Note: the PDK is modified. The flow below ran on ASAP7 with modified .lib files, in which the cells' delays, pin capacitances and power were randomly rescaled. The results are therefore not those of the original ASAP7. The other PDK files (.lef, .gds, wire RC) are unchanged.

### config.mk
export PLATFORM = asap7
export DESIGN_NAME = snake_step_scheduler
export DESIGN_NICKNAME = d
export VERILOG_FILES = /design/src/rtl/snake_step_scheduler.sv
export SDC_FILE = /design/constraint.sdc
export NUM_CORES = 1
export LEC_CHECK = 0
export ABC_AREA = 1
export ABC_CLOCK_PERIOD_IN_PS = 214
export BUFFER_PORTS_ARGS = -buffer_cell BUFx2_ASAP7_75t_R
export CAP_MARGIN = 20
export CORE_MARGIN = 1.5
export CORE_UTILIZATION = 54
export CORNER = TC
export CTS_CLUSTER_DIAMETER = 25
export DETAILED_ROUTE_END_ITERATION = 8
export GPL_TIMING_DRIVEN = 0
export PLACE_DENSITY = 0.82
export SLEW_MARGIN = 5
export SYNTH_ARGS = -nofsm -noshare
export SYNTH_HDL_FRONTEND = slang
export SYNTH_SLANG_ARGS = --single-unit
export TC_NLDM_LIB_FILES = /design/modified/asap7sc7p5t_AO_RVT_TT_nldm_211120.lib /design/modified/asap7sc7p5t_INVBUF_RVT_TT_nldm_220122.lib /design/modified/asap7sc7p5t_OA_RVT_TT_nldm_211120.lib /design/modified/asap7sc7p5t_SIMPLE_RVT_TT_nldm_211120.lib /design/modified/asap7sc7p5t_SEQ_RVT_TT_nldm_220123.lib
### constraint.sdc
# times in ps, capacitances in fF
create_clock -name clk -period 214 [get_ports clk]
set_input_delay 21.4 -clock clk [delete_from_list [all_inputs] [get_ports clk]]
set_output_delay 21.4 -clock clk [all_outputs]
set_load 0.5 [all_outputs]
### src/rtl/snake_step_scheduler.sv
// Snake game step scheduler: speed-dependent tick divider feeding vblank-aligned move/grow handshakes.
// state_dbg exposes the FSM encoding: 0 IDLE, 1 RUN, 2 WAIT_VB, 3 MOVE, 4 GROW, 5 OVER.
module snake_step_scheduler #(
    parameter int unsigned DIV_BASE   = 4000000,
    parameter int unsigned SPEED_STEP = 400000,
    parameter int unsigned DIV_MIN    = 1000000,
    parameter int          CW         = 22
) (
    input  logic        clk,
    input  logic        rst_n,
    input  logic        start,
    input  logic        pause,
    input  logic [2:0]  speed,
    input  logic        vblank,
    output logic        move_req,
    input  logic        move_ack,
    input  logic        collide,
    input  logic        ate,
    output logic        grow_req,
    input  logic        grow_ack,
    output logic        busy,
    output logic        game_over,
    output logic [15:0] step_count,
    output logic        tick_missed,
    output logic [2:0]  state_dbg
);

    // Handshakes: a request rises on entry to its state and is held until the
    // cycle its one-cycle ack is seen; it drops on the edge that accepts the ack.
    // Acks arriving outside the matching state are ignored.
    typedef enum logic [2:0] {
        ST_IDLE    = 3'd0,
        ST_RUN     = 3'd1,
        ST_WAIT_VB = 3'd2,
        ST_MOVE    = 3'd3,
        ST_GROW    = 3'd4,
        ST_OVER    = 3'd5
    } state_t;

    localparam int XW = CW + 4;
    localparam logic [XW-1:0] BASE_X = XW'(DIV_BASE);
    localparam logic [XW-1:0] MIN_X  = XW'(DIV_MIN);
    localparam logic [XW-1:0] STEP_X = XW'(SPEED_STEP);

    state_t        state, state_next;
    logic [CW-1:0] cnt;
    logic [CW-1:0] period;
    logic [XW-1:0] reduce_x;
    logic [2:0]    speed_lat;
    logic          tick_pending;
    logic          active, count_en, tick, consume, restart, step_inc;

    // Period is evaluated wide so a large speed reduction clamps to the floor
    // instead of wrapping below zero.
    always_comb begin
        reduce_x = XW'(speed_lat) * STEP_X;
        if (reduce_x + MIN_X > BASE_X) period = CW'(DIV_MIN);
        else                           period = CW'(BASE_X - reduce_x);
    end

    always_comb begin
        active   = (state == ST_RUN) || (state == ST_WAIT_VB) ||
                   (state == ST_MOVE) || (state == ST_GROW);
        count_en = active && !pause;
        tick     = count_en && (cnt == period - CW'(1));
        consume  = (state == ST_WAIT_VB) && vblank;
        restart  = start && ((state == ST_IDLE) || (state == ST_OVER));
        step_inc = (state == ST_MOVE) && move_ack && !collide;
    end

    always_comb begin
        state_next = state;
        case (state)
            ST_IDLE:    if (start) state_next = ST_RUN;
            ST_RUN:     if (tick_pending && !pause) state_next = ST_WAIT_VB;
            ST_WAIT_VB: if (vblank) state_next = ST_MOVE;
            ST_MOVE: begin
                if (move_ack) begin
                    if (collide)  state_next = ST_OVER;
                    else if (ate) state_next = ST_GROW;
                    else          state_next = ST_RUN;
                end
            end
            ST_GROW:    if (grow_ack) state_next = ST_RUN;
            ST_OVER:    if (start) state_next = ST_RUN;
            default:    state_next = ST_IDLE;
        endcase
    end

    always_ff @(posedge clk or negedge rst_n) begin
        if (!rst_n) state <= ST_IDLE;
        else        state <= state_next;
    end

    always_ff @(posedge clk or negedge rst_n) begin
        if (!rst_n) begin
            cnt          <= '0;
            speed_lat    <= '0;
            tick_pending <= 1'b0;
            tick_missed  <= 1'b0;
            step_count   <= '0;
            move_req     <= 1'b0;
            grow_req     <= 1'b0;
            busy         <= 1'b0;
            game_over    <= 1'b0;
        end else begin
            // Speed is only sampled at a period boundary so a running period keeps its length.
            if (cnt == '0) speed_lat <= speed;
            if (restart) begin
                cnt          <= '0;
                tick_pending <= 1'b0;
                tick_missed  <= 1'b0;
                step_count   <= '0;
            end else begin
                if (tick)          cnt <= '0;
                else if (count_en) cnt <= cnt + CW'(1);
                // A tick landing on the edge that consumes the previous one is not an overrun.
                if (tick) begin
                    tick_pending <= 1'b1;
                    if (tick_pending && !consume) tick_missed <= 1'b1;
                end else if (consume) begin
                    tick_pending <= 1'b0;
                end
                if (step_inc) step_count <= step_count + 16'd1;
            end
            move_req  <= (state_next == ST_MOVE);
            grow_req  <= (state_next == ST_GROW);
            busy      <= (state_next == ST_WAIT_VB) || (state_next == ST_MOVE) ||
                         (state_next == ST_GROW);
            game_over <= (state_next == ST_OVER);
        end
    end

    assign state_dbg = state;

endmodule

### asap7_excerpts/config.mk
# Some lines of asap7/config.mk
# A value set with ?= is a default, which the design's own settings replace.
export DONT_USE_CELLS          = *x1p*_ASAP7* *xp*_ASAP7*
export DONT_USE_CELLS          += SDF* ICG*
export IO_PLACER_H             ?= M4
export IO_PLACER_V             ?= M5
export PLACE_DENSITY ?= 0.60
export MIN_ROUTING_LAYER       ?= M2
export MIN_CLK_ROUTING_LAYER   ?= M4
export MAX_ROUTING_LAYER       ?= M7
### asap7_excerpts/tech.lef
# Some lines of asap7/lef/asap7_tech_1x_201209.lef
LAYER M2
  TYPE ROUTING ;
  DIRECTION HORIZONTAL ;
  WIDTH 0.018 ;
  PITCH 0.045 0.036 ;
END M2
LAYER M3
  TYPE ROUTING ;
  DIRECTION VERTICAL ;
  PITCH 0.036 ;
  WIDTH 0.018 ;
END M3
LAYER M4
  TYPE ROUTING ;
  DIRECTION HORIZONTAL ;
  PITCH 0.048 ;
  WIDTH 0.024 ;
END M4
LAYER M5
  TYPE ROUTING ;
  DIRECTION VERTICAL ;
  PITCH 0.048 ;
  WIDTH 0.024 ;
END M5
LAYER M6
  TYPE ROUTING ;
  DIRECTION HORIZONTAL ;
  PITCH 0.064 ;
  WIDTH 0.032 ;
END M6
LAYER M7
  TYPE ROUTING ;
  DIRECTION VERTICAL ;
  PITCH 0.064 ;
  WIDTH 0.032 ;
  TYPE ROUTING ;
  DIRECTION VERTICAL ;
END M7
# Some lines of asap7/lef/asap7sc7p5t_28_R_1x_220121a.lef
SITE asap7sc7p5t
  CLASS CORE ;
  SIZE 0.054 BY 0.270 ;
END asap7sc7p5t
### asap7_excerpts/setRC.tcl
# Some lines of asap7/setRC.tcl
# kohm/um and fF/um, for estimates until the routed wires are extracted.
set_layer_rc -layer M2 -resistance 4.62311E-02 -capacitance 1.84542E-01
set_layer_rc -layer M3 -resistance 3.63251E-02 -capacitance 1.53955E-01
set_layer_rc -layer M4 -resistance 2.03083E-02 -capacitance 1.89434E-01
set_layer_rc -layer M5 -resistance 1.93005E-02 -capacitance 1.71593E-01
set_layer_rc -layer M6 -resistance 1.18619E-02 -capacitance 1.76146E-01
set_layer_rc -layer M7 -resistance 1.25311E-02 -capacitance 1.47030E-01
set_wire_rc -signal -resistance 3.23151E-02 -capacitance 1.73323E-01
set_wire_rc -clock -resistance 5.13971E-02 -capacitance 1.44549E-01
### asap7_excerpts/modified/cells.lib
/* modified .lib: these are not the original PDK's values */
/* Excerpt of the modified library that the flow read. It holds, for a selection of cell families,
   the type with the most total area after synthesis of the first run. It also covers part of the
   worst setup path after synthesis of the first run. Delay tables are given for some arcs of that
   path, cut to the rows and columns near its slews and loads. Of an arc's conditions, only those
   that set its delay on the path are kept. The other tables are samples, cut to their first index
   points. Units and nominal conditions, the same in each file, are given once. Other cells,
   attributes and tables are omitted. */
/* /design/modified/asap7sc7p5t_AO_RVT_TT_nldm_211120.lib (modified) */
library (asap7sc7p5t_AO_RVT_TT_nldm_211120) {
  delay_model : table_lookup;
  capacitive_load_unit (1,ff);
  leakage_power_unit : "1pW";
  time_unit : "1ps";
  voltage_unit : "1V";
  nom_voltage : 0.7;
  lu_table_template (delay_template_7x7_x1) {
    variable_1 : input_net_transition;
    variable_2 : total_output_net_capacitance;
  }
  cell (AO21x1_ASAP7_75t_R) {
    area : 0.08748;
    leakage_power () {
      value : 93.4264;
    }
    pin (Y) {
      direction : output;
      function : "(A1 * A2) + (B)";
    }
    pin (A1) {
      direction : input;
      capacitance : 0.417019;
      rise_capacitance : 0.417019;
      fall_capacitance : 0.410609;
    }
    pin (A2) {
      direction : input;
      capacitance : 0.427515;
      rise_capacitance : 0.427515;
      fall_capacitance : 0.427207;
    }
    pin (B) {
      direction : input;
      capacitance : 0.428053;
      rise_capacitance : 0.423382;
      fall_capacitance : 0.428053;
    }
  }
  cell (AOI211x1_ASAP7_75t_R) {
    area : 0.17496;
    pin (Y) {
      direction : output;
      function : "(!A1 * !B * !C) + (!A2 * !B * !C)";
      timing () {
        related_pin : "C";
        timing_sense : negative_unate;
        timing_type : combinational;
        when : "(!A1 * A2 * !B)";
        cell_fall (delay_template_7x7_x1) {
          index_1 ("5, 10, 20");
          index_2 ("0.72, 1.44, 2.88");
          values ( \
            "5.86227, 7.74574, 11.444", \
            "7.1671, 9.04819, 12.7882", \
            "9.31431, 11.6703, 15.494" \
          );
        }
      }
    }
    pin (A1) {
      direction : input;
      capacitance : 0.616014;
      rise_capacitance : 0.610021;
      fall_capacitance : 0.616014;
    }
    pin (A2) {
      direction : input;
      capacitance : 0.678794;
      rise_capacitance : 0.666956;
      fall_capacitance : 0.678794;
    }
    pin (B) {
      direction : input;
      capacitance : 0.660504;
      rise_capacitance : 0.650222;
      fall_capacitance : 0.660504;
    }
    pin (C) {
      direction : input;
      capacitance : 0.723143;
      rise_capacitance : 0.723143;
      fall_capacitance : 0.722633;
    }
  }
}
/* /design/modified/asap7sc7p5t_INVBUF_RVT_TT_nldm_220122.lib (modified) */
library (asap7sc7p5t_INVBUF_RVT_TT_nldm_211120) {
  lu_table_template (delay_template_7x7_x1) {
    variable_1 : input_net_transition;
    variable_2 : total_output_net_capacitance;
  }
  power_lut_template (power_template_7x7_x1) {
    variable_1 : input_transition_time;
    variable_2 : total_output_net_capacitance;
  }
  cell (BUFx2_ASAP7_75t_R) {
    area : 0.0729;
    leakage_power () {
      value : 128.24;
    }
    pin (Y) {
      direction : output;
      function : "A";
    }
    pin (A) {
      direction : input;
      capacitance : 0.486194;
      rise_capacitance : 0.486194;
      fall_capacitance : 0.486149;
    }
  }
  cell (BUFx3_ASAP7_75t_R) {
    area : 0.08748;
    pin (Y) {
      direction : output;
      function : "A";
      timing () {
        related_pin : "A";
        timing_sense : positive_unate;
        timing_type : combinational;
        cell_rise (delay_template_7x7_x1) {
          index_1 ("20, 40, 80");
          index_2 ("5.76, 11.52");
          values ( \
            "26.1522, 33.7184", \
            "31.3596, 39.0212", \
            "38.3714, 46.0388" \
          );
        }
      }
    }
    pin (A) {
      direction : input;
      capacitance : 0.572927;
      rise_capacitance : 0.572927;
      fall_capacitance : 0.572905;
    }
  }
  cell (INVx1_ASAP7_75t_R) {
    area : 0.04374;
    leakage_power () {
      value : 47.0661;
    }
    pin (Y) {
      direction : output;
      function : "!A";
      timing () {
        related_pin : "A";
        timing_sense : negative_unate;
        timing_type : combinational;
        cell_rise (delay_template_7x7_x1) {
          index_1 ("5, 10, 20, 40");
          index_2 ("0.72, 1.44, 2.88, 5.76");
          values ( \
            "4.69686, 6.69205, 10.5913, 18.3434", \
            "5.91556, 7.89881, 11.7728, 19.5418", \
            "7.88338, 10.3826, 14.3919, 22.0711", \
            "10.6691, 14.075, 19.2005, 27.1741" \
          );
        }
      }
      internal_power () {
        related_pin : "A";
        rise_power (power_template_7x7_x1) {
          index_1 ("5, 10, 20");
          index_2 ("0.72, 1.44");
          values ( \
            "0.102124, 0.104796", \
            "0.0976391, 0.10016", \
            "0.0960666, 0.0976601" \
          );
        }
      }
    }
    pin (A) {
      direction : input;
      capacitance : 0.626127;
      rise_capacitance : 0.626127;
      fall_capacitance : 0.625843;
    }
  }
}
/* /design/modified/asap7sc7p5t_OA_RVT_TT_nldm_211120.lib (modified) */
library (asap7sc7p5t_OA_RVT_TT_nldm_211120) {
  lu_table_template (delay_template_7x7_x1) {
    variable_1 : input_net_transition;
    variable_2 : total_output_net_capacitance;
  }
  cell (OAI21x1_ASAP7_75t_R) {
    area : 0.11664;
    leakage_power () {
      value : 113.469;
    }
    pin (Y) {
      direction : output;
      function : "(!A1 * !A2) + (!B)";
      timing () {
        related_pin : "B";
        timing_sense : negative_unate;
        timing_type : combinational;
        when : "(!A1 * A2)";
        cell_rise (delay_template_7x7_x1) {
          index_1 ("5, 10");
          index_2 ("0.72, 1.44");
          values ( \
            "4.76579, 5.97913", \
            "6.15805, 7.47255" \
          );
        }
      }
    }
    pin (A1) {
      direction : input;
      capacitance : 0.912168;
      rise_capacitance : 0.912168;
      fall_capacitance : 0.899581;
    }
    pin (A2) {
      direction : input;
      capacitance : 0.781048;
      rise_capacitance : 0.781048;
      fall_capacitance : 0.780986;
    }
    pin (B) {
      direction : input;
      capacitance : 1.02557;
      rise_capacitance : 1.02381;
      fall_capacitance : 1.02557;
    }
  }
}
/* /design/modified/asap7sc7p5t_SIMPLE_RVT_TT_nldm_211120.lib (modified) */
library (asap7sc7p5t_SIMPLE_RVT_TT_nldm_211120) {
  lu_table_template (delay_template_7x7_x1) {
    variable_1 : input_net_transition;
    variable_2 : total_output_net_capacitance;
  }
  power_lut_template (power_template_7x7_x1) {
    variable_1 : input_transition_time;
    variable_2 : total_output_net_capacitance;
  }
  cell (AND3x1_ASAP7_75t_R) {
    area : 0.08748;
    leakage_power () {
      value : 65.494;
    }
    pin (Y) {
      direction : output;
      function : "(A * B * C)";
      timing () {
        related_pin : "A";
        timing_sense : positive_unate;
        timing_type : combinational;
        cell_rise (delay_template_7x7_x1) {
          index_1 ("5, 10");
          index_2 ("0.72, 1.44");
          values ( \
            "16.4274, 19.2642", \
            "17.3993, 20.2715" \
          );
        }
      }
      internal_power () {
        related_pin : "C";
        rise_power (power_template_7x7_x1) {
          index_1 ("5, 10");
          index_2 ("0.72, 1.44");
          values ( \
            "0.132687, 0.138475", \
            "0.128323, 0.133846" \
          );
        }
      }
    }
    pin (A) {
      direction : input;
      capacitance : 0.631038;
      rise_capacitance : 0.630339;
      fall_capacitance : 0.631038;
    }
    pin (B) {
      direction : input;
      capacitance : 0.591726;
      rise_capacitance : 0.591726;
      fall_capacitance : 0.578978;
    }
    pin (C) {
      direction : input;
      capacitance : 0.59095;
      rise_capacitance : 0.59095;
      fall_capacitance : 0.577026;
    }
  }
  cell (FAx1_ASAP7_75t_R) {
    area : 0.20412;
    leakage_power () {
      value : 190.97;
    }
    pin (CON) {
      direction : output;
      function : "(!A * !B) + (!A * !CI) + (!B * !CI)";
      timing () {
        related_pin : "B";
        timing_sense : negative_unate;
        timing_type : combinational;
        when : "(A * !CI)";
        cell_fall (delay_template_7x7_x1) {
          index_1 ("20, 40");
          index_2 ("0.72, 1.44");
          values ( \
            "18.8341, 22.7946", \
            "24.0513, 28.5677" \
          );
        }
      }
    }
    pin (SN) {
      direction : output;
      function : "(A * B * !CI) + (A * !B * CI) + (!A * B * CI) + (!A * !B * !CI)";
    }
    pin (A) {
      direction : input;
      capacitance : 1.93658;
      rise_capacitance : 1.93269;
      fall_capacitance : 1.93658;
    }
    pin (B) {
      direction : input;
      capacitance : 2.11651;
      rise_capacitance : 2.11561;
      fall_capacitance : 2.11651;
    }
    pin (CI) {
      direction : input;
      capacitance : 1.58413;
      rise_capacitance : 1.58184;
      fall_capacitance : 1.58413;
    }
  }
  cell (NAND2x1_ASAP7_75t_R) {
    area : 0.08748;
    leakage_power () {
      value : 93.0602;
    }
    pin (Y) {
      direction : output;
      function : "(!A) + (!B)";
      timing () {
        related_pin : "A";
        timing_sense : negative_unate;
        timing_type : combinational;
        cell_rise (delay_template_7x7_x1) {
          index_1 ("5, 10");
          index_2 ("0.72, 1.44");
          values ( \
            "11.4148, 14.6754", \
            "13.3018, 16.6694" \
          );
        }
      }
    }
    pin (A) {
      direction : input;
      capacitance : 1.00008;
      rise_capacitance : 1.00008;
      fall_capacitance : 0.963511;
    }
    pin (B) {
      direction : input;
      capacitance : 1.00023;
      rise_capacitance : 0.998731;
      fall_capacitance : 1.00023;
    }
  }
  cell (NOR2x1_ASAP7_75t_R) {
    area : 0.08748;
    leakage_power () {
      value : 47.5964;
    }
    pin (Y) {
      direction : output;
      function : "(!A * !B)";
      timing () {
        related_pin : "A";
        timing_sense : negative_unate;
        timing_type : combinational;
        cell_rise (delay_template_7x7_x1) {
          index_1 ("5, 10, 20");
          index_2 ("0.72, 1.44");
          values ( \
            "11.3953, 14.84", \
            "13.2414, 16.7134", \
            "16.1725, 20.0359" \
          );
        }
      }
    }
    pin (A) {
      direction : input;
      capacitance : 0.851156;
      rise_capacitance : 0.819182;
      fall_capacitance : 0.851156;
    }
    pin (B) {
      direction : input;
      capacitance : 0.864603;
      rise_capacitance : 0.864603;
      fall_capacitance : 0.862503;
    }
  }
  cell (OR3x1_ASAP7_75t_R) {
    area : 0.08748;
    leakage_power () {
      value : 56.3083;
    }
    pin (Y) {
      direction : output;
      function : "(A) + (B) + (C)";
      timing () {
        related_pin : "A";
        timing_sense : positive_unate;
        timing_type : combinational;
        cell_rise (delay_template_7x7_x1) {
          index_1 ("5, 10, 20");
          index_2 ("0.72, 1.44, 2.88");
          values ( \
            "9.71243, 11.9464, 16.1919", \
            "10.9357, 13.1655, 17.4177", \
            "13.0344, 15.2696, 19.5265" \
          );
        }
      }
    }
    pin (A) {
      direction : input;
      capacitance : 0.65066;
      rise_capacitance : 0.65066;
      fall_capacitance : 0.648353;
    }
    pin (B) {
      direction : input;
      capacitance : 0.608368;
      rise_capacitance : 0.595917;
      fall_capacitance : 0.608368;
    }
    pin (C) {
      direction : input;
      capacitance : 0.608683;
      rise_capacitance : 0.59507;
      fall_capacitance : 0.608683;
    }
  }
  cell (TIEHIx1_ASAP7_75t_R) {
    area : 0.04374;
    leakage_power () {
      value : 0.508563;
    }
    pin (H) {
      direction : output;
      function : "1";
    }
  }
  cell (XOR2x2_ASAP7_75t_R) {
    area : 0.16038;
    leakage_power () {
      value : 248.867;
    }
    pin (Y) {
      direction : output;
      function : "(A * !B) + (!A * B)";
      timing () {
        related_pin : "B";
        timing_sense : negative_unate;
        timing_type : combinational;
        when : "A";
        cell_fall (delay_template_7x7_x1) {
          index_1 ("20, 40");
          index_2 ("1.44, 2.88");
          values ( \
            "24.8207, 27.3029", \
            "27.5835, 30.0658" \
          );
        }
      }
    }
    pin (A) {
      direction : input;
      capacitance : 0.690628;
      rise_capacitance : 0.62936;
      fall_capacitance : 0.690628;
    }
    pin (B) {
      direction : input;
      capacitance : 0.729023;
      rise_capacitance : 0.729023;
      fall_capacitance : 0.723253;
    }
  }
}
/* /design/modified/asap7sc7p5t_SEQ_RVT_TT_nldm_220123.lib (modified) */
library (asap7sc7p5t_SEQ_RVT_TT_nldm_220123) {
  lu_table_template (delay_template_7x7) {
    variable_1 : input_net_transition;
    variable_2 : total_output_net_capacitance;
  }
  power_lut_template (passive_power_template_7x1) {
    variable_1 : input_transition_time;
  }
  cell (DFFASRHQNx1_ASAP7_75t_R) {
    area : 0.37908;
    leakage_power () {
      value : 187.561;
    }
    pin (QN) {
      direction : output;
      function : "IQN";
      timing () {
        related_pin : "CLK";
        timing_sense : non_unate;
        timing_type : rising_edge;
        cell_fall (delay_template_7x7) {
          index_1 ("5, 10");
          index_2 ("0.72, 1.44, 2.88, 5.76");
          values ( \
            "40.2836, 44.7624, 51.7564, 62.0969", \
            "41.6014, 46.0906, 53.088, 63.4284" \
          );
        }
      }
    }
    pin (CLK) {
      direction : input;
      capacitance : 0.407351;
      rise_capacitance : 0.407351;
      fall_capacitance : 0.405764;
      internal_power () {
        when : "(!D * !RESETN * !SETN * !QN)";
        rise_power (passive_power_template_7x1) {
          index_1 ("5, 10, 20");
          values ( \
            "0.347118, 0.34334, 0.336996" \
          );
        }
      }
    }
    pin (D) {
      direction : input;
      capacitance : 0.494278;
      rise_capacitance : 0.494278;
      fall_capacitance : 0.491704;
    }
    pin (RESETN) {
      direction : input;
      capacitance : 0.651015;
      rise_capacitance : 0.651015;
      fall_capacitance : 0.648845;
    }
    pin (SETN) {
      direction : input;
      capacitance : 0.949916;
      rise_capacitance : 0.947971;
      fall_capacitance : 0.949916;
    }
    ff (IQN,IQNN) {
      clear : "!SETN";
      clocked_on : "CLK";
      next_state : "!D";
      preset : "!RESETN";
    }
  }
}
# results with the modified .lib
* The excerpt's cells in the synthesized netlist of the first run
** Cells by type
- DFFASRHQNx1 :: number 50, total area 18.954 um^2
- AND3x1 :: number 53, total area 4.636 um^2
- INVx1 :: number 77, total area 3.368 um^2
- AO21x1 :: number 27, total area 2.362 um^2
- NOR2x1 :: number 26, total area 2.274 um^2
- OAI21x1 :: number 16, total area 1.866 um^2
- XOR2x2 :: number 8, total area 1.283 um^2
- AOI211x1 :: number 7, total area 1.225 um^2
- NAND2x1 :: number 12, total area 1.050 um^2
- OR3x1 :: number 9, total area 0.787 um^2
- BUFx2 :: number 8, total area 0.583 um^2
- BUFx3 :: number 5, total area 0.437 um^2
- FAx1 :: number 1, total area 0.204 um^2
- TIEHIx1 :: number 1, total area 0.044 um^2
- types not in the excerpt (24) :: number 106, total area 12.670 um^2
- all cells :: number 406, total area 51.744 um^2

* Cell delays on the worst setup path before layout of the first run
Ideal clock, no wire load.
** Launch
- Path kind :: register -> register
- Launch clock arrival :: 0.0 ps
** Arc by arc
- DFFASRHQNx1 :: arc CLK->QN, edges rise->fall, input transition 0.0 ps, fanout 4, load capacitance 2.40 fF, arc delay 48.1 ps
- INVx1 :: arc A->Y, edges fall->rise, input transition 26.7 ps, fanout 4, load capacitance 3.73 fF, arc delay 18.3 ps
- FAx1 :: arc B->CON, edges rise->fall, input transition 25.5 ps, fanout 2, load capacitance 1.35 fF, arc delay 23.9 ps
- FAx1 :: arc CON->SN, edges fall->rise, input transition 31.0 ps, fanout 1, load capacitance 0.73 fF, arc delay 17.9 ps
- XOR2x2 :: arc B->Y, edges rise->fall, input transition 36.3 ps, fanout 2, load capacitance 1.19 fF, arc delay 26.6 ps
- INVx1 :: arc A->Y, edges fall->rise, input transition 9.3 ps, fanout 1, load capacitance 0.85 fF, arc delay 6.1 ps
- AOI21x1 :: arc B->Y, edges rise->fall, input transition 7.3 ps, fanout 1, load capacitance 1.03 fF, arc delay 6.3 ps
- OAI21x1 :: arc B->Y, edges fall->rise, input transition 9.9 ps, fanout 1, load capacitance 0.72 fF, arc delay 6.1 ps
- AOI211x1 :: arc C->Y, edges rise->fall, input transition 11.8 ps, fanout 1, load capacitance 0.72 fF, arc delay 7.6 ps
- AOI21x1 :: arc A2->Y, edges fall->rise, input transition 17.3 ps, fanout 7, load capacitance 4.36 fF, arc delay 21.4 ps
- BUFx3 :: arc A->Y, edges rise->rise, input transition 34.3 ps, fanout 10, load capacitance 7.06 fF, arc delay 31.6 ps
- AO31x2 :: arc A1->Y, edges rise->rise, input transition 24.4 ps, fanout 1, load capacitance 0.49 fF, arc delay 18.2 ps
** End of the path
- Arrival :: 232.1 ps
- Required time :: 199.7 ps
- Setup slack :: -32.4 ps

# results with the modified .lib
==> results of run 1 <==
==> synth_stat cells, types with 8 or more instances <==
| cell | n | area [um2] |
|---|---|---|
| AOI21x1 | 16 | 1.87 |
| AND3x1 | 53 | 4.64 |
| AND2x2 | 31 | 2.71 |
| XOR2x2 | 8 | 1.28 |
| OR3x1 | 9 | 0.787 |
| INVx1 | 77 | 3.37 |
| BUFx2 | 8 | 0.583 |
| NOR2x1 | 26 | 2.27 |
| NAND2x1 | 12 | 1.05 |
| OAI21x1 | 16 | 1.87 |
| AO21x1 | 27 | 2.36 |
| DFFASRHQNx1 | 50 | 19.0 |
==> logic make-up (layout without fill, tap and decap cells) <==
kind of cell	Yosys count	in the layout	share of synthesized area, %
compound gates	89	89	21.2
xor+xnor	12	12	3.80
fa+ha+maj	1	1	0.394
buf+inv	99	173	10.7
flops	50	50	36.6
other cells	1	50	0.0845
simple gates	154	154	27.1
==> layer usage <==
| metal | part of all wire [%] | GRT usage (%) | wire, um |
|---|---|---|---|
| M3 | 53 | 17.5 | 575 |
| M7 | 0 | 0 | 0 |
| M6 | 0 | 0 | 0 |
| M5 | 3.3 | 2.04 | 36 |
| M4 | 9.3 | 1.45 | 101 |
| M2 | 35 | 17.8 | 377 |
==> how the worst max path moves through the flow <==
stage                     cells after the start    startpoint  slack (ps)      end
after floorplan                               9  speed_lat[0]         -22   cnt[0]
after global placement                        9  speed_lat[0]         -45  cnt[19]
final                                         9  state_dbg[1]         -42  cnt[18]
after global routing                          9  state_dbg[1]         -47  cnt[18]
after CTS                                    10  speed_lat[1]         -40   cnt[9]
after detailed placement                      9  speed_lat[0]         -48  cnt[20]
==> power by group <==
group / switching [uW] / total [uW] / internal (uW)
Combinational: 246 / 466 / 219
Sequential: 29.4 / 304 / 275
Clock: 93.0 / 120 / 27.3
Total: 369 / 890 / 522
==> through the flow <==
stage                     hold WS [ps]  utilization [%]  instances  TNS, ps  setup WS (ps)
after global placement            39.3             63.4        560     -687          -45.1
final                             4.10             69.4        599     -770          -42.2
after detailed placement          40.0             63.4        560     -742          -47.8
after floorplan                   5.11                -        455     -303          -22.0
after global routing              2.84             69.4        599    -1099          -47.5
after CTS                         1.56             67.8        595     -646          -39.7
==> layout make-up <==
cell class | count | area, um2
clock inverters | 3 | 0.277
well taps | 70 | 2.04
fillers | 462 | 28.3
tie cells | 50 | 2.19
inverters | 80 | 3.67
flip-flops and latches | 50 | 19.0
repair buffers | 71 | 6.28
plain buffers | 14 | 2.03
multi-input cells | 256 | 28.3
clock buffers | 5 | 0.365
==> flip-flops by register name, summed over array words and instances (netlist names) <==
register	flops
game_over	1
move_req	1
tick_missed	1
grow_req	1
tick_pending	1
state_dbg	3
busy	1
step_count	16
speed_lat	3
cnt	22
==> critical path, delay by kind of cell (launching register included) <==
family	cells	cell delay, ps
simple gates	4	82
flops	1	67
buf+inv	3	54
xor+xnor	1	19
compound gates	1	18
==> repair_timing <==
item,4_1_cts,5_1_grt
gates cloned,2,1
setup buffers,21,5
hold buffers,8,0
endpoints found under the hold margin,6,0
pin swaps,17,8
endpoints found under the setup margin,34,40
gates resized for setup,24,29
==> results_dict.tcl, run 1 <==
set metrics [dict create \
    ys_types 38 \
    finClkSkew_ps 7.74 \
    ys_seq_area_share_pct 36.6 \
    powerDensity_mw_per_mm2 13900 \
    holdPathStages 5 \
    place_area_um2 58.6 \
    grt_use_total_pct 8.04 \
    ys_seq_elements 50 \
    path_max_fanout 8 \
    gp_congestion 0.554 \
    cp_slowest_cell "DFFASRHQNx1" \
    cpPeakStageDelay_ps 67 \
    synth_area_um2 51.7 \
    htree_levels 2 \
    syn_avg_cell_area_um2 0.127 \
    boundaryPins 36 \
    path_class "reg -> reg" \
    wirelength_mm 1.09 \
    wl_per_cell_um 1.82 \
    hold_end "busy" \
    mostFrequentLayoutCells "INVx1, AND3x1, DFFASRHQNx1, TIEHIx1, BUFx2" \
    core_um2 92.4 \
    rr_worst_depth 9 \
    overflow 0 \
    syn2layout_area_growth_pct 23.8 \
    synth_async_sr_flop_share_pct 100 \
    leakage_uw 0.0453 \
    yosysWarnings 1 \
    dieArea_um2 164 \
    mostFrequentLayoutCell "INVx1" \
    grt_max_degree 51 \
    drc 0 \
    relSlewSlack_pct 38.9 \
    reg2reg_from "state_dbg[1]" \
    num_rows 35 \
    cts_tree "built" \
    cp.required_ps 257 \
    crit_top_cell "BUFx6f" \
    maxCapViolations 0 \
    maxSlewViolCount 0 \
    antenna_left 0 \
    synthFlopType "DFFASRHQNx1" \
    clockBufferDepth 2 \
    portBuffers 35 \
    crit_chain "INVx3 > OR3x1 > AO21x1 > BUFx6f > NAND2x2 > BUFx6f > AND4x1 > XOR2x1 > AND2x4" \
    vias_per_cell 6.67 \
    num_antenna_cells 0 \
    layout-drive-gt1-share_pct 32.9 \
    violations "negative setup slack" \
    place_hpwl_um 768 \
    arrival_ps 299 \
    first_global_vias 3762 \
    layout_worst_path_cycle_share_pct 120 \
    fin_nets 541 \
    postSynthCellCount 406 \
    ir_worst_vdd_v 0.00541 \
    grt_pass1_wl_mm 1.75 \
    clock_latency_ps 59 \
    setup-violations-final 38 \
    r2r-end "cnt[18]" \
    worst_slew_pin_slew_ps 196 \
    hold_path_class "in -> reg" \
    crit_path_end_kind "flip-flop" \
    setup_slack_ps -42.2 \
    cts_num_sinks 50 \
    rrSetupSlack_ps -42 \
    critical_path.startpoint_type "flip-flop" \
    power_uw 890 \
    drt_iter0_drc 129 \
    final_cell_area_um2 64.1 \
    outcome "finished, violations left" \
    vias 3993 \
    clockRootBuffer "BUFx2" \
    first_pass_iters 3 \
    cts_made_buffers 5 \
    hold_viol_final 0 \
    fmax_mhz 3900 \
    die_width_um 12.8 \
    clkTransAtPathRegs_ps 47 \
    period_needed_ps 256 \
    hp-start "grow_ack" \
    start_util_pct 56.0 \
    chipHeight_um 12.8 \
    rsz0062_at_grt "true" \
]
(Power assumes the default switching activity.)
==> inputs of run 2 (changes only) <==
--- a/config.mk
+++ b/config.mk
@@ -9,6 +9,7 @@
 export ABC_CLOCK_PERIOD_IN_PS = 214
 export BUFFER_PORTS_ARGS = -buffer_cell BUFx2_ASAP7_75t_R
 export CAP_MARGIN = 20
+export CORE_ASPECT_RATIO = 1.25
 export CORE_MARGIN = 1.5
 export CORE_UTILIZATION = 54
 export CORNER = TC
# results with the modified .lib
==> run 2 against run 1 <==
  * The run still ends with negative setup slack unresolved
  * Routed wire length up 2.6%
  * Combinational power barely moved
  * Highest routed layer unchanged
  * Final cell count up 1.8%
  * Sequential power rose by 2%
  * Register-to-register slack gained 11 ps
==> results_dict.tcl, run 2 (synthesis results as in run 1) <==
set metrics [dict create \
    outcome "finished, violations left" \
    violations "negative setup slack" \
    place_hpwl_um 785 \
    core_um2 93.9 \
    wl_m3_um 630 \
    grt_pass1_wl_mm 1.79 \
    multi_input_comb_area_um2 28.2 \
    boundaryPins 36 \
    mostFrequentLayoutCell "INVx1" \
    drt_iter0_drc 97 \
    mostFrequentLayoutCells "INVx1, DFFASRHQNx1, TIEHIx1" \
    htree_levels 2 \
    path_max_fanout 6 \
    cts_tree "built" \
    vias_per_cell 6.50 \
    ir_worst_vdd_v 0.00740 \
    vias 3965 \
    m4_length_um 103 \
    antenna_left 0 \
    wirelength_mm 1.12 \
    largest_reg_flops 22 \
    utilization_pct 69.1 \
    clockRootBuffer "BUFx4" \
    grt_max_degree 51 \
    path_class "reg -> reg" \
    place_ws_ps -41.7 \
    p_comb_share_pct 51.0 \
    clockPowerShare_pct 15.0 \
    tns_ps -652 \
    place_area_um2 58.9 \
    wl_m2_um 350 \
    first_pass_iters 4 \
    clockBufferDepth 2 \
    p_int_uw 553 \
    drc 0 \
    fmax_mhz 4080 \
    layout_worst_path_cycle_share_pct 115 \
    chipHeight_um 13.9 \
    top_regs "cnt (22), step_count (16)" \
    overflow 0 \
    cts_made_buffers 5 \
    maxCapViolations 0 \
    maxSlewViolCount 0 \
    grt_use_total_pct 8.37 \
    relSlewSlack_pct 34.8 \
    crit_path_end_kind "flip-flop" \
    dieArea_um2 164 \
    num_antenna_cells 0 \
    cts_num_sinks 50 \
    worst_slew_pin_slew_ps 209 \
    fillCellCount 455 \
    start_util_pct 55.1 \
    cp.required_ps 258 \
    p_sw_share_pct 39.3 \
    wl_per_cell_um 1.83 \
    num_rows 40 \
    arrival_ps 289 \
    critical_path.startpoint_type "flip-flop" \
    syn2layout_area_growth_pct 25.5 \
    layout-drive-gt1-share_pct 33.4 \
    portBuffers 35 \
    clock_latency_ps 56 \
    setup_slack_ps -31.2 \
    powerDensity_mw_per_mm2 14000 \
    finClkSkew_ps 3.61 \
    hold_viol_final 0 \
    period_needed_ps 245 \
    p_switching_uw 358 \
    gp_congestion 0.602 \
    fin_nets 542 \
    hold_path_class "in -> async" \
    die_width_um 11.8 \
    seq_power_share_pct 34.0 \
    first_global_vias 3827 \
    leakage_uw 0.0466 \
    setup-violations-final 39 \
    regMostFlops "cnt" \
    rsz0062_at_grt "true" \
    register_area_um2 19.0 \
    clkTransAtPathRegs_ps 26 \
    final_cell_area_um2 64.9 \
]
-- run 2: cell count changes in the layout (fill, tap and decap cells not counted), moves of 3 or more --
cell	change
BUFx4	+5
INVx3	-3
BUFx2	-3
BUFx12f	+3
AND3x1	-3
AND2x2	+3
AND2x4	-3
-- run 2: power by group through the flow --
stage	logic, uW	clock network, uW	registers (uW)
final	465	137	310
after global routing	488	146	312
after CTS	454	138	310
after detailed placement	415	0	318
after global placement	411	0	316
after floorplan	363	0	313
-- run 2: critical path: stages, from the launching register on --
cell and delay, ps:
DFFASRHQNx1 63, INVx3 9, OR3x1 23, AO21x1 18, BUFx6f 19, NAND2x2 18
BUFx6f 24, AND4x1 24, XOR2x1 19, AND2x4 14
-- run 2: area by class of cell --
class / instances / area share (%)
inverters: 80 / 5.59
clock buffers: 7 / 1.17
well taps: 80 / 3.59
flip-flops and latches: 50 / 29.2
clock inverters: 1 / 0.0898
multi-input cells: 256 / 43.5
tie cells: 50 / 3.37
repair buffers: 72 / 10.6
plain buffers: 14 / 2.94
-- run 2: stage by stage --
step / hold slack, ps / instances / total power (uW)
finish: 3.38 / 610 / 911
global route: 4.42 / 610 / 946
CTS: 3.81 / 606 / 903
detailed placement: 39.9 / 570 / 732
global placement: 39.5 / 570 / 727
floorplan: 5.11 / 455 / 675
-- run 2: path summary, 6_finish.rpt --
path | cells after the start | slack (ps) | start | end
max in group asynchronous | 1 | 163 | rst_n | state_dbg[0]
setup / recovery | 9 | -31 | state_dbg[1] | cnt[18]
hold reg to reg | 1 | 47 | step_count[3] | step_count[3]
hold / removal | 1 | 3 | rst_n | speed_lat[2]
setup reg to reg | 9 | -31 | state_dbg[1] | cnt[18]
min in group clk | 4 | 7 | pause | cnt[0]
-- run 2: what timing repair did --
action | 4_1_cts | 5_1_grt
endpoints found under the hold margin | 5 | 0
pin swaps | 18 | 12
gates cloned | 3 | 0
setup endpoints to repair | 32 | 42
setup buffers | 21 | 8
gates resized for setup | 34 | 18
hold buffers | 7 | 0
-- run 2: layer usage --
| metal | share of wire, % | global-route usage [%] |
|---|---|---|
| M2 | 31 | 16.4 |
| M3 | 56 | 19.5 |
| M4 | 9.2 | 2.01 |
| M5 | 3.0 | 2.26 |
| M6 | 0 | 0 |
| M7 | 0 | 0 |
==> inputs of run 3 (changes only) <==
--- a/config.mk
+++ b/config.mk
@@ -5,7 +5,6 @@
 export SDC_FILE = /design/constraint.sdc
 export NUM_CORES = 1
 export LEC_CHECK = 0
-export ABC_AREA = 1
 export ABC_CLOCK_PERIOD_IN_PS = 214
 export BUFFER_PORTS_ARGS = -buffer_cell BUFx2_ASAP7_75t_R
 export CAP_MARGIN = 20
@@ -16,7 +15,8 @@
 export CTS_CLUSTER_DIAMETER = 25
 export DETAILED_ROUTE_END_ITERATION = 8
 export GPL_TIMING_DRIVEN = 0
-export PLACE_DENSITY = 0.82
+export HOLD_SLACK_MARGIN = 10.0
+export PLACE_DENSITY = 0.83
 export SLEW_MARGIN = 5
 export SYNTH_ARGS = -nofsm -noshare
 export SYNTH_HDL_FRONTEND = slang
# results with the modified .lib
==> run 3 against run 2 <==
  * The flow still finishes with violations (negative setup slack)
  * Combinational power down 13%
  * Non-clock buffer count grew 11
  * Utilization grew 0.75 points
  * First-iteration DRC count decreased by 28%
  * Synthesized cell count is 18% lower
  * Routed wire length is 16% lower
  * Count of clock-buffer cells in the layout did not move
  * Largest power group unchanged
  * Worst setup slack worse by 37 ps
==> results_dict.tcl, run 3 <==
set metrics [dict create \
    reg2reg_from "speed_lat[1]" \
    layout-drive-gt1-share_pct 37.6 \
    ys_seq_area_share_pct 41.9 \
    critical_path.startpoint_type "flip-flop" \
    startpoint "speed_lat[1]" \
    first_pass_iters 3 \
    regMostFlops "cnt" \
    hold_ws_ps 14.2 \
    mostFrequentLayoutCell "BUFx2" \
    clockBufferDepth 2 \
    m4_length_um 86 \
    setup-violations-final 34 \
    clockRootBuffer "BUFx2" \
    boundaryPins 36 \
    arrival_ps 335 \
    holdPathStages 4 \
    synthTopCellsByCount "DFFASRHQNx1, INVx1, AND3x1, OR3x1, AND2x2" \
    crit_path_end_kind "flip-flop" \
    postSynthCellCount 333 \
    cpPeakStageDelay_ps 58 \
    grt_use_total_pct 7.51 \
    wirelength_um 937 \
    hp-start "collide" \
    cp_slowest_cell "DFFASRHQNx1" \
    rr_worst_depth 10 \
    synth_area_um2 45.2 \
    cts_made_buffers 5 \
    outcome "finished, violations left" \
    place_area_um2 52.1 \
    vias 3522 \
    wl_m2_um 292 \
    cts_num_sinks 50 \
    drc 0 \
    yosysMostFrequentCell "DFFASRHQNx1" \
    fillCellCount 396 \
    clkTransAtPathRegs_ps 38 \
    maxCapViolations 0 \
    mostFrequentLayoutCells "BUFx2, DFFASRHQNx1, TIEHIx1" \
    endpoint "cnt[17]" \
    maxSlewViolCount 0 \
    layout_worst_path_cycle_share_pct 132 \
    largest_reg_flops 22 \
    htree_levels 2 \
    path_class "reg -> reg" \
    cts_tree "built" \
    synth_async_sr_flop_share_pct 100 \
    ir_worst_vdd_v 0.00640 \
    finClkSkew_ps 5.46 \
    num_rows 37 \
    tns_ps -1408 \
    num_antenna_cells 0 \
    place_hpwl_um 627 \
    dieArea_um2 148 \
    synthFlopType "DFFASRHQNx1" \
    worst-path-buf-inv 3 \
    start_util_pct 55.5 \
    gp_congestion 0.571 \
    ys_seq_elements 50 \
    wl_per_cell_um 1.74 \
    drt_iter0_drc 70 \
    grt_max_degree 51 \
    wl_m3_um 538 \
    chipHeight_um 13.2 \
    final_cell_area_um2 56.9 \
    hold_viol_final 0 \
    period_needed_ps 282 \
    cpLargestDelayFamily "simple AND/OR/NAND/NOR gates" \
    violations "negative setup slack" \
    hold_path_class "in -> reg" \
    fmax_mhz 3540 \
    yosysWarnings 1 \
    top_regs "cnt (22), step_count (16)" \
    ys_types 39 \
    fin_nets 479 \
    cp_num_cells 10 \
    power_uw 830 \
    rrSetupSlack_ps -68 \
    overflow 0 \
    path_max_fanout 10 \
    powerDensity_mw_per_mm2 14600 \
    core_um2 81.5 \
    vias_per_cell 6.52 \
    worst_slew_pin_slew_ps 196 \
    syn_avg_cell_area_um2 0.136 \
    leakage_uw 0.0401 \
    crit_chain "INVx2 > FAx1 > INVx1 > AO22x1 > OR4x1 > AO21x1 > OR5x1 > BUFx6f > AND2x2 > AND2x4" \
    yosysTopAreaCell "DFFASRHQNx1" \
    r2r-end "cnt[17]" \
    cp.required_ps 266 \
    grt_pass1_wl_mm 1.49 \
    rsz0062_at_grt "true" \
    portBuffers 35 \
    die_width_um 11.2 \
    clock_latency_ps 54 \
    synth_area_leaders "DFFASRHQNx1, AND3x1, INVx1, OR3x1, AND2x2" \
    syn2layout_area_growth_pct 25.9 \
    setup_slack_ps -68.5 \
    antenna_left 0 \
    yosysTopAreaCellShare_pct 41.9 \
    relSlewSlack_pct 38.7 \
    first_global_vias 3256 \
]
## run 3: area by class of cell
type | count | area [um2] | area share, %
Inverter | 48 | 2.17 | 3.82
Tie cell | 50 | 2.19 | 3.84
Tap cell | 74 | 2.16 | 3.79
Sequential cell | 50 | 19.0 | 33.3
Buffer | 18 | 1.81 | 3.18
Clock buffer | 7 | 0.510 | 0.896
Multi-Input combinational cell | 214 | 22.5 | 39.5
Timing Repair Buffer | 79 | 6.63 | 11.7
## run 3: layer usage
metal	share of wire [%]	track usage [%]
M2	31	14.8
M3	57	17.2
M4	9.2	2.40
M5	2.1	1.69
M6	0	0
M7	0	0
## run 3: cells by family (layout without fill, tap and decap cells)
family	Yosys count	after routing	synth area share (%)
compound gates	47	47	11.8
xor+xnor	18	18	6.48
fa+ha+maj	1	1	0.451
buf+inv	68	152	8.71
flops	50	50	41.9
other cells	1	50	0.0967
simple gates	148	148	30.6
## run 3: stage by stage
stage | setup WS (ps) | std cells | utilization (%)
after floorplan | -59.3 | 382 | -
after global routing | -76.1 | 540 | 69.9
after global placement | -72.2 | 491 | 64.0
after CTS | -63.2 | 528 | 68.2
after detailed placement | -73.8 | 491 | 64.0
final | -68.5 | 540 | 69.9
## run 3: worst register-to-register path, delay by kind of cell, from the launching register on
family	cells	stage delay (ps)
simple gates	4	101
fa+ha+maj	1	45
buf+inv	3	41
flops	1	58
compound gates	2	36
## run 3: worst min path at each step
| stage | end | slack [ps] |
|---|---|---|
| after floorplan | busy | 5 |
| after global placement | speed_lat[2] | 46 |
| after detailed placement | speed_lat[2] | 46 |
| after CTS | state_dbg[1] | 11 |
| after global routing | speed_lat[0] | 11 |
| final | grow_req | 14 |
## run 3: repair_timing
item / 4_1_cts / 5_1_grt
resized for setup: 12 / 13
cloned: 0 / 1
pin swaps: 14 / 14
hold buffers: 8 / 3
hold endpoints to repair: 5 / 3
setup endpoints to repair: 31 / 38
setup buffers: 23 / 12
## run 3: report_power, final
group	internal [uW]	total (uW)	switching [uW]	leakage, uW
clock	28.5	104	75.5	0.000449
combinational	215	406	190	0.0349
sequential	285	320	35.5	0.00477
